File: src/rtl/pending_prio_encoder_pkg.sv
`default_nettype none
// +----------------------------------------------------------------------------+
// | pending_prio_encoder_pkg                                                     |
// | Shared index-width and one-hot helpers for the pending priority encoder.     |
// | Rev 1.0                                                                      |
// +----------------------------------------------------------------------------+
package pending_prio_encoder_pkg;

  localparam int unsigned c_max_n = 256;

  // Index width never drops below one bit, even for the smallest legal N.
  function automatic int unsigned idx_width(input int unsigned n);
    if (n <= 2) return 1;
    return $clog2(n);
  endfunction

  function automatic logic [c_max_n-1:0] onehot(input logic [7:0] idx,
                                                input int unsigned n);
    logic [c_max_n-1:0] r;
    r = '0;
    if (32'(idx) < n) r[idx] = 1'b1;
    return r;
  endfunction

endpackage
`default_nettype wire

File: src/rtl/pending_prio_encoder_sel.sv
`default_nettype none
// +----------------------------------------------------------------------------+
// | prio_sel                                                                     |
// | Finds the highest set bit at or below start-1, wrapping modulo N.            |
// | Rev 1.0                                                                      |
// +----------------------------------------------------------------------------+
module prio_sel #(
  parameter int N = 8,
  parameter int W = 3
) (
  input  logic [N-1:0] vec,
  input  logic [W-1:0] start,
  output logic         found,
  output logic [W-1:0] idx
);

  int          pos;
  logic [W-1:0] pos_w;

  // Scan from farthest to nearest so the position just below start wins.
  always_comb begin
    found = |vec;
    idx   = '0;
    pos   = 0;
    pos_w = '0;
    for (int k = N; k >= 1; k--) begin
      pos   = (int'(start) + 2 * N - k) % N;
      pos_w = W'(pos);
      if (vec[pos_w]) idx = pos_w;
    end
  end

endmodule
`default_nettype wire

File: src/rtl/pending_prio_encoder.sv
`default_nettype none
// +----------------------------------------------------------------------------+
// | pending_prio_encoder                                                         |
// | Sticky pending request bits presented through a valid/ready handshake.       |
// | Optional build macro ROUND_ROBIN_EN selects rotating instead of fixed prio.  |
// | Rev 1.0                                                                      |
// +----------------------------------------------------------------------------+
module pending_prio_encoder
  import pending_prio_encoder_pkg::*;
#(
  parameter  int N = 8,
  localparam int W = idx_width(N)
) (
  input  logic         clk,
  input  logic         rst,
  input  logic [N-1:0] req_in,
  input  logic         out_ready,
  output logic         out_valid,
  output logic [W-1:0] out_idx,
  output logic [N-1:0] pending
);

  typedef logic [W-1:0] idx_t;

  logic [N-1:0] r_pend;
  logic         r_valid;
  idx_t         r_idx;

  logic         w_acc;
  logic [N-1:0] w_clr;
  logic [N-1:0] w_pend_next;
  logic         w_found;
  idx_t         w_sel_idx;
  idx_t         w_start;

  assign w_acc       = r_valid & out_ready;
  assign w_clr       = w_acc ? N'(onehot(8'(r_idx), N)) : '0;
  // Re-request on the accepting edge keeps the bit pending.
  assign w_pend_next = (r_pend & ~w_clr) | req_in;

`ifdef ROUND_ROBIN_EN
  idx_t r_ptr;

  always_ff @(posedge clk or posedge rst) begin
    if (rst)        r_ptr <= '0;
    else if (w_acc) r_ptr <= r_idx;
  end

  // The grant loaded on an accepting edge already searches below the accepted index.
  assign w_start = w_acc ? r_idx : r_ptr;
`else
  assign w_start = '0;
`endif

  prio_sel #(
    .N (N),
    .W (W)
  ) u_prio_sel (
    .vec   (w_pend_next),
    .start (w_start),
    .found (w_found),
    .idx   (w_sel_idx)
  );

  always_ff @(posedge clk or posedge rst) begin
    if (rst) r_pend <= '0;
    else     r_pend <= w_pend_next;
  end

  // Grant holds under backpressure; otherwise reloads with no bubble.
  always_ff @(posedge clk or posedge rst) begin
    if (rst) begin
      r_valid <= 1'b0;
      r_idx   <= '0;
    end else if (!r_valid || out_ready) begin
      r_valid <= w_found;
      r_idx   <= w_sel_idx;
    end
  end

  assign out_valid = r_valid;
  assign out_idx   = r_idx;
  assign pending   = r_pend;

endmodule
`default_nettype wire

File: config.mk
export PLATFORM = ihp-sg13g2
export DESIGN_NAME = pending_prio_encoder
export DESIGN_NICKNAME = d
export VERILOG_FILES = /design/src/rtl/pending_prio_encoder_pkg.sv /design/src/rtl/pending_prio_encoder_sel.sv /design/src/rtl/pending_prio_encoder.sv
export SDC_FILE = /design/constraint.sdc
export NUM_CORES = 1
export LEC_CHECK = 0
export BUFFER_PORTS_ARGS = -buffer_cell sg13g2_buf_2
export CAP_MARGIN = 30
export CORE_AREA = 18 18 81 84
export CTS_BUF_LIST = sg13g2_buf_16
export DETAILED_ROUTE_END_ITERATION = 7
export DIE_AREA = 0 0 99 102
export GPL_TIMING_DRIVEN = 0
export SLEW_MARGIN = 20
export SYNTH_ARGS = -nofsm -noshare
export SYNTH_HDL_FRONTEND = slang
export SYNTH_SLANG_ARGS = --single-unit
File: constraint.sdc
create_clock -name clk -period 1.2 [get_ports clk]
set_input_delay 0.06 -clock clk [delete_from_list [all_inputs] [get_ports clk]]
set_output_delay 0.06 -clock clk [all_outputs]
set_load 0.1 [all_outputs]
==> impl_metrics.env, run 1 <==
export IMPL_seq_area_frac_synth_pct=55.9
export IMPL_fin_util_pct=36.3
export IMPL_grt_pass1_vias=512
export IMPL_area_delta_synth_final_pct=38.4
export IMPL_cp_max_fo=8
export IMPL_insertion_delay_ns=0.12
export IMPL_hold_violations=0
export IMPL_post_route_period_util_pct=93.7
export IMPL_drv_fanout=0
export IMPL_overflow=0
export IMPL_syn_cell_area_sq_um=1050
export IMPL_drv_cap=0
export IMPL_cts_tree="built"
export IMPL_ys_ff_latch=12
export IMPL_final_cells=96
export IMPL_fin_crit_ns=1.12
export IMPL_wirelength_um=2290
export IMPL_drv_slew=0
export IMPL_ir_drop_v=0.00536
export IMPL_drc=0
export IMPL_setup_violations=0
export IMPL_crit_path_end_kind="flip-flop"
export IMPL_nets=109
export IMPL_globalplace_congestion=0.457
export IMPL_worstMarginPinSlew_ns=0.231
export IMPL_arrival_ns=1.13
export IMPL_core_area_sq_um=4010
export IMPL_tns_ns=0
export IMPL_synthCells=63
export IMPL_synth_area_per_cell_sq_um=16.7
export IMPL_ios=23
export IMPL_final_area_sq_um=1460
export IMPL_ys_top_cells_by_count="12 x dfrbpq_1, 7 x inv_1, 7 x nor2_1, 7 x o21ai_1"
export IMPL_crit_buf_inv=1
export IMPL_die_x_um=99
export IMPL_layout_drive_gt1_share_pct=32.3
export IMPL_htree_levels=1
export IMPL_path_class="reg2reg"
export IMPL_clk_path_buf_depth=2
export IMPL_required_ns=1.20
export IMPL_ant_nets=0
export IMPL_grt_max_degree=9
export IMPL_grt_pass1_wl_um=3330
export IMPL_synth_nets=74
export IMPL_diodes=0
export IMPL_power_density_nw_per_um2=787
export IMPL_clk_pin_slew_ns=0.02
export IMPL_synth_most_common_cell="dfrbpq_1"
export IMPL_grt_usage_pct=3.18
export IMPL_maxSlewHeadroom_pct=90.8
export IMPL_synthFlopType="dfrbpq_1"
export IMPL_hp_class="in2reg"
export IMPL_antenna_found_initial=0
export IMPL_die_height_um=102
export IMPL_cts_hold_buffers_added=0
export IMPL_leakage_uw=0.166
export IMPL_cts_root_buffer="buf_16"
export IMPL_yosysTopAreaCell="dfrbpq_1"
export IMPL_viasPerCell=5.41
export IMPL_critPathMaxStageDelay_ns=0.19
export IMPL_rsz0062_at_grt="no"
export IMPL_status="finished, final reports clean"
export IMPL_placementRows=17
export IMPL_wire_per_inst_um=23.9
export IMPL_slowest_stage="and3_1"
export IMPL_dp_hpwl_um=1800
export IMPL_numCtsBuffers=3
export IMPL_ys_types=18
export IMPL_start_kind="flip-flop"
export IMPL_initialDrtViolationCount=28
export IMPL_hold_worst_slack_ns=0.114
export IMPL_dieArea_sq_um=10100
export IMPL_start_util_pct=26.2
export IMPL_well_tap_count=0
export IMPL_clock_fmax_mhz=890
export IMPL_fin_skew_ns=0.000426
export IMPL_path_cells="buf_2, or3_1, o21ai_1, and3_1, nand3_1, mux2_1"
export IMPL_yosys_top_cells_area="dfrbpq_1 56%, o21ai_1 6.0%, nor2_1 4.8%, nand3b_1 4.8%, inv_1 3.6%"
export IMPL_dp_cells=89
export IMPL_cts_sinks=12
export IMPL_synth_top_cell_area_share_pct=55.9
export IMPL_crit_family="simple AND/OR/NAND/NOR gates"
export IMPL_dpl_cell_area_sq_um=1290
export IMPL_dr_pass1_iters=4
export IMPL_yosysWarnings=1
export IMPL_numPortBuffers=22
export IMPL_routed_via_count=519
==> power by group <==
| group | switching (uW) | internal (uW) |
|---|---|---|
| clock network | 121 | 364 |
| logic | 102 | 39.9 |
| registers | 4.75 | 515 |
==> cell usage in the layout, fill, tap and decap left out <==
master	synthesis	layout
a21o_1	1	1
a21oi_1	4	4
and3_1	2	2
buf_1	0	6
buf_16	0	3
buf_2	0	24
dfrbpq_1	12	8
dfrbpq_2	0	4
inv_1	7	7
mux2_1	1	1
nand2_1	3	3
nand2b_1	3	3
nand3_1	2	2
nand3b_1	4	4
nand4_1	1	1
nor2_1	7	7
nor2b_1	1	1
nor3_1	1	1
nor4_1	1	1
o21ai_1	7	7
or2_1	4	4
or3_1	2	2
==> flip-flops by register name, indices dropped and copies added (netlist names) <==
signal	cells
out_idx	3
pending	8
out_valid	1
==> worst paths after layout <==
| check | slack [ns] | depth (start not counted) | startpoint | endpoint |
|---|---|---|---|---|
| max | 0.08 | 6 | out_idx[0] | out_idx[2] |
| min | 0.11 | 2 | req_in[0] | pending[0] |
| max reg2reg | 0.08 | 6 | out_idx[0] | out_idx[2] |
| min reg2reg | 0.32 | 1 | pending[0] | pending[0] |
| max in group asynchronous | 0.78 | 3 | rst | pending[6] |
| min in group asynchronous | 0.29 | 3 | rst | pending[2] |
==> cells by family (layout without fill, tap and decap cells) <==
kind of cell | count (synthesis) | count (layout) | share of synthesized area (%)
mux | 1 | 1 | 1.72
simple gates | 31 | 31 | 28.1
compound gates | 12 | 12 | 10.7
flops | 12 | 12 | 55.9
buf+inv | 7 | 40 | 3.62
==> layer usage <==
layer	up-vias	global-route usage, %	routed length [um]
Metal5	-	0	0
Metal4	0	0	10
Metal3	4	4.05	895
Metal2	225	9.21	1390
Metal1	290	-	-
==> stage by stage <==
step / total power, uW / setup slack (ns)
3_5_place_dp: 662 / 0.0207
5_1_grt: 1180 / 0.0109
3_3_place_gp: 654 / 0.125
4_1_cts: 1140 / 0.0108
6_report: 1150 / 0.0759
2_1_floorplan: 619 / 0.0691
==> repair_timing <==
action	CTS	global route
setup endpoints to repair	0	3
setup buffers	0	4
resized for setup	0	2
==> area by class of cell <==
cell class              instances  area (sq um)
multi-input cells              44           426
inverters                       7          38.1
clock buffers                   3           136
repair buffers                 30           261
fillers                       274          2550
flip-flops and latches         12           595
(Power assumes the default switching activity.)
==> inputs of run 2 (changes only) <==
- CORE_AREA: 18 18 81 84 -> 25 25 88 91
- DIE_AREA: 0 0 99 102 -> 0 0 113 116
- SETUP_SLACK_MARGIN: default -> 0.4
==> impl_metrics.env, run 2 (synthesis results as in run 1) <==
export IMPL_status="finished, final reports clean"
export IMPL_cp_max_fo=6
export IMPL_grt_pass1_vias=571
export IMPL_drv_fanout=0
export IMPL_crit_path_frequent_cell="buf_8"
export IMPL_drv_cap=0
export IMPL_grt_pass1_wl_um=4000
export IMPL_htree_levels=1
export IMPL_start_util_pct=26.2
export IMPL_dieArea_sq_um=13100
export IMPL_area_delta_synth_final_pct=56.0
export IMPL_cts_root_buffer="buf_16"
export IMPL_clk_pin_slew_ns=0.02
export IMPL_drv_slew=0
export IMPL_routed_via_count=591
export IMPL_metal2Wirelength_um=1700
export IMPL_cts_hold_buffers_added=0
export IMPL_dp_hpwl_um=1960
export IMPL_initialDrtViolationCount=30
export IMPL_diodes=0
export IMPL_drc=0
export IMPL_leakage_uw=0.158
export IMPL_tns_ns=0
export IMPL_wire_per_inst_um=24.3
export IMPL_crit_path_end_kind="flip-flop"
export IMPL_nets=122
export IMPL_insertion_delay_ns=0.12
export IMPL_clk_path_buf_depth=2
export IMPL_start_kind="flip-flop"
export IMPL_critPathMaxStageDelay_ns=0.19
export IMPL_layout_commonest_cell="buf_2"
export IMPL_grt_max_degree=9
export IMPL_setup_violations=0
export IMPL_cts_tree="built"
export IMPL_cts_sinks=12
export IMPL_arrival_ns=1.04
export IMPL_layout_common_cells="25 x buf_2, 14 x buf_1, 7 x inv_1, 7 x o21ai_1, 7 x nor2_1"
export IMPL_required_ns=1.19
export IMPL_dr_pass1_iters=4
export IMPL_placementRows=17
export IMPL_ios=23
export IMPL_viasPerCell=5.37
export IMPL_ir_drop_v=0.00654
export IMPL_antenna_found_initial=0
export IMPL_multi_input_area_sq_um=448
export IMPL_die_height_um=116
export IMPL_die_x_um=113
export IMPL_path_class="reg2reg"
export IMPL_grt_usage_pct=2.90
export IMPL_maxSlewHeadroom_pct=90.9
export IMPL_layout_drive_gt1_share_pct=38.2
export IMPL_crit_buf_inv=3
export IMPL_ant_nets=0
export IMPL_hold_violations=0
export IMPL_dr_wl_metal4_um=27
export IMPL_globalplace_congestion=0.493
export IMPL_largest_reg_flops=8
export IMPL_slowest_stage="dfrbpq_2"
export IMPL_power_density_nw_per_um2=720
export IMPL_nFillCells=259
export IMPL_post_place_ws_ns=0.0220
export IMPL_fin_crit_ns=1.04
export IMPL_finalWorstSetupSlack_ns=0.155
export IMPL_worstMarginPinSlew_ns=0.227
export IMPL_clock_fmax_mhz=957
export IMPL_path_cells="buf_8, buf_1, buf_8, nand2_1, o21ai_1, nand2b_1, nor2_1, nand4_1"
export IMPL_numCtsBuffers=3
export IMPL_rsz0062_at_grt="yes"
export IMPL_overflow=0
export IMPL_regArea_sq_um=599
export IMPL_core_area_sq_um=4010
export IMPL_wirelength_um=2680
export IMPL_fin_skew_ns=0.000922
export IMPL_wl_metal3_um=932
export IMPL_numPortBuffers=22
export IMPL_hp_class="in2reg"
export IMPL_well_tap_count=0
export IMPL_crit_family="simple AND/OR/NAND/NOR gates"
export IMPL_post_route_period_util_pct=87.1
-- run 2: changes by cell type in the layout (fill, tap and decap cells not counted), sizes merged --
cell | before | now
inv | 7 | 8
buf | 33 | 46
-- run 2: final timing paths --
kind / to / cells past startpoint / slack, ns / start
setup / recovery: out_valid / 8 / 0.16 / out_idx[1]
hold / removal: pending[0] / 2 / 0.12 / req_in[0]
setup reg to reg: out_valid / 8 / 0.16 / out_idx[1]
hold reg to reg: pending[0] / 1 / 0.33 / pending[0]
max in group asynchronous: out_idx[1] / 3 / 0.78 / rst
min in group asynchronous: pending[3] / 3 / 0.29 / rst
-- run 2: where the power goes --
group | internal (uW) | switching [uW]
sequential | 516 | 5.74
combinational | 62.3 | 109
clock | 366 | 122
total | 945 | 237
-- run 2: what timing repair did --
| item | in CTS | in global routing |
|---|---|---|
| setup buffers | 13 | 4 |
| setup endpoints to repair | 12 | 12 |
| gates resized for setup | 9 | 5 |
| pin swaps | 11 | 13 |
-- run 2: layer usage --
| metal | vias up | share of wire, % | global-route usage, % |
|---|---|---|---|
| Metal4 | 5 | 1.0 | 0 |
| Metal3 | 10 | 35 | 3.36 |
| Metal2 | 256 | 64 | 8.83 |
| Metal5 | - | 0.52 | 0 |
| Metal1 | 320 | - | - |
-- run 2: layout make-up --
class,count,area share [%]
Clock inverter,1,0.331
Inverter,7,2.43
Timing Repair Buffer,43,25.2
Sequential cell,12,36.5
Multi-Input combinational cell,44,27.3
Clock buffer,3,8.29
-- run 2: metrics by stage --
stage          hold WS (ns)  util [%]  total power, uW  cells  cell area [sq um]
2_1_floorplan         0.168         -              620     63               1070
3_3_place_gp          0.238      31.5              656     85               1260
3_5_place_dp          0.243      32.3              662     89               1290
4_1_cts               0.116      39.5             1180    106               1590
5_1_grt               0.119      41.0             1210    110               1640
6_report              0.116      41.0             1180    110               1640
==> inputs of run 3 (changes only) <==
- GPL_TIMING_DRIVEN: 0 -> default
==> impl_metrics.env, run 3 (synthesis results as in run 1) <==
export IMPL_cts_tree="built"
export IMPL_area_delta_synth_final_pct=50.7
export IMPL_power_frac_seq_pct=45.2
export IMPL_routed_via_count=614
export IMPL_drc=0
export IMPL_fin_skew_ns=0.000430
export IMPL_layout_drive_gt1_share_pct=38.5
export IMPL_nFillCells=256
export IMPL_diodes=0
export IMPL_grt_pass1_wl_um=3930
export IMPL_die_height_um=116
export IMPL_arrival_ns=1.02
export IMPL_placementRows=17
export IMPL_dpl_cell_area_sq_um=1290
export IMPL_ios=23
export IMPL_status="finished, final reports clean"
export IMPL_wire_per_inst_um=25.3
export IMPL_cp_max_fo=4
export IMPL_clk_pin_slew_ns=0.02
export IMPL_cts_sinks=12
export IMPL_leakage_uw=0.161
export IMPL_well_tap_count=0
export IMPL_tns_ns=0
export IMPL_power_clock_fraction_pct=41.9
export IMPL_power_density_nw_per_um2=734
export IMPL_hold_violations=0
export IMPL_worstMarginPinSlew_ns=0.235
export IMPL_maxSlewHeadroom_pct=90.6
export IMPL_rsz0062_at_grt="yes"
export IMPL_layout_common_cells="27 x buf_2, 14 x buf_1, 7 x inv_1, 7 x o21ai_1, 7 x nor2_1"
export IMPL_p_sw_uw=234
export IMPL_viasPerCell=5.63
export IMPL_path_class="reg2reg"
export IMPL_ant_nets=0
export IMPL_start_kind="flip-flop"
export IMPL_clock_fmax_mhz=971
export IMPL_dieArea_sq_um=13100
export IMPL_layout_commonest_cell="buf_2"
export IMPL_dp_hpwl_um=1990
export IMPL_grt_pass1_vias=566
export IMPL_start_util_pct=26.2
export IMPL_numPortBuffers=22
export IMPL_crit_path_end_kind="flip-flop"
export IMPL_globalplace_congestion=0.492
export IMPL_nets=121
export IMPL_initialDrtViolationCount=36
export IMPL_insertion_delay_ns=0.12
export IMPL_numCtsBuffers=3
export IMPL_drv_cap=0
export IMPL_power_frac_comb_pct=12.9
export IMPL_ir_drop_v=0.00547
export IMPL_antenna_found_initial=0
export IMPL_wirelength_um=2760
export IMPL_required_ns=1.19
export IMPL_grt_max_degree=9
export IMPL_fin_crit_ns=1.03
export IMPL_core_area_sq_um=4010
export IMPL_drv_slew=0
export IMPL_post_route_period_util_pct=85.8
export IMPL_hp_class="in2reg"
export IMPL_final_area_sq_um=1590
export IMPL_intPower_uw=929
export IMPL_die_x_um=113
export IMPL_grt_usage_pct=2.85
export IMPL_overflow=0
export IMPL_fin_util_pct=39.5
export IMPL_drv_fanout=0
export IMPL_clk_path_buf_depth=2
export IMPL_swShare_pct=20.1
export IMPL_dr_pass1_iters=4
export IMPL_cts_root_buffer="buf_16"
export IMPL_largest_reg_flops=8
export IMPL_setup_violations=0
export IMPL_htree_levels=1
==> run 3: critical path, stage by stage (launching register included) <==
cell      delay (ns)
dfrbpq_2        0.20
nand3_1         0.15
o21ai_1         0.15
and3_1          0.17
buf_2           0.09
o21ai_1         0.05
a21oi_1         0.08
==> run 3: what timing repair did <==
| item | in CTS | in global routing |
|---|---|---|
| setup buffers | 9 | 8 |
| hold buffers | 0 | 0 |
| pin swaps | 5 | 9 |
| gates resized for setup | 4 | 3 |
| endpoints found under the setup margin | 6 | 10 |
==> run 3: per-stage QoR <==
stage / power [uW] / hold slack, ns / worst slack, ns / std cells
4_1_cts: 1160 / 0.108 / 0.213 / 101
3_3_place_gp: 661 / 0.233 / 0.124 / 88
2_1_floorplan: 620 / 0.168 / 0.0855 / 63
3_5_place_dp: 661 / 0.238 / 0.157 / 88
5_1_grt: 1190 / 0.118 / 0.0614 / 109
6_report: 1160 / 0.114 / 0.170 / 109
==> run 3: final cells by class <==
type	count	area (sq um)	share of cell area (%)
Sequential cell	12	599	37.8
Multi-Input combinational cell	44	445	28.0
Timing Repair Buffer	42	361	22.8
Inverter	7	39.9	2.52
Clock inverter	1	5.44	0.343
Clock buffer	3	136	8.58
==> run 3: final timing paths <==
| kind | startpoint | to | slack, ns | depth (start not counted) |
|---|---|---|---|---|
| worst min-delay path | req_in[0] | pending[0] | 0.11 | 2 |
| min in group asynchronous | rst | out_idx[1] | 0.34 | 2 |
| max in group asynchronous | rst | out_valid | 0.65 | 3 |
| worst min register to register | pending[0] | pending[0] | 0.33 | 1 |
| worst max-delay path | out_valid | out_idx[1] | 0.17 | 6 |
| worst max register to register | out_valid | out_idx[1] | 0.17 | 6 |
==> run 3: per-layer routing <==
metal,vias to the layer above,wire (um),track usage (%)
Metal1,316,-,-
Metal2,284,1660,8.30
Metal3,14,1050,3.58
Metal4,0,54,0
Metal5,-,0,0
==> run 3: power by group through the flow <==
stage	Combinational, uW	Sequential, uW	Clock [uW]
CTS	139	526	495
floorplan	33.1	587	0
finish	150	526	487
global route	160	528	507
global placement	131	529	0
detailed placement	132	529	0
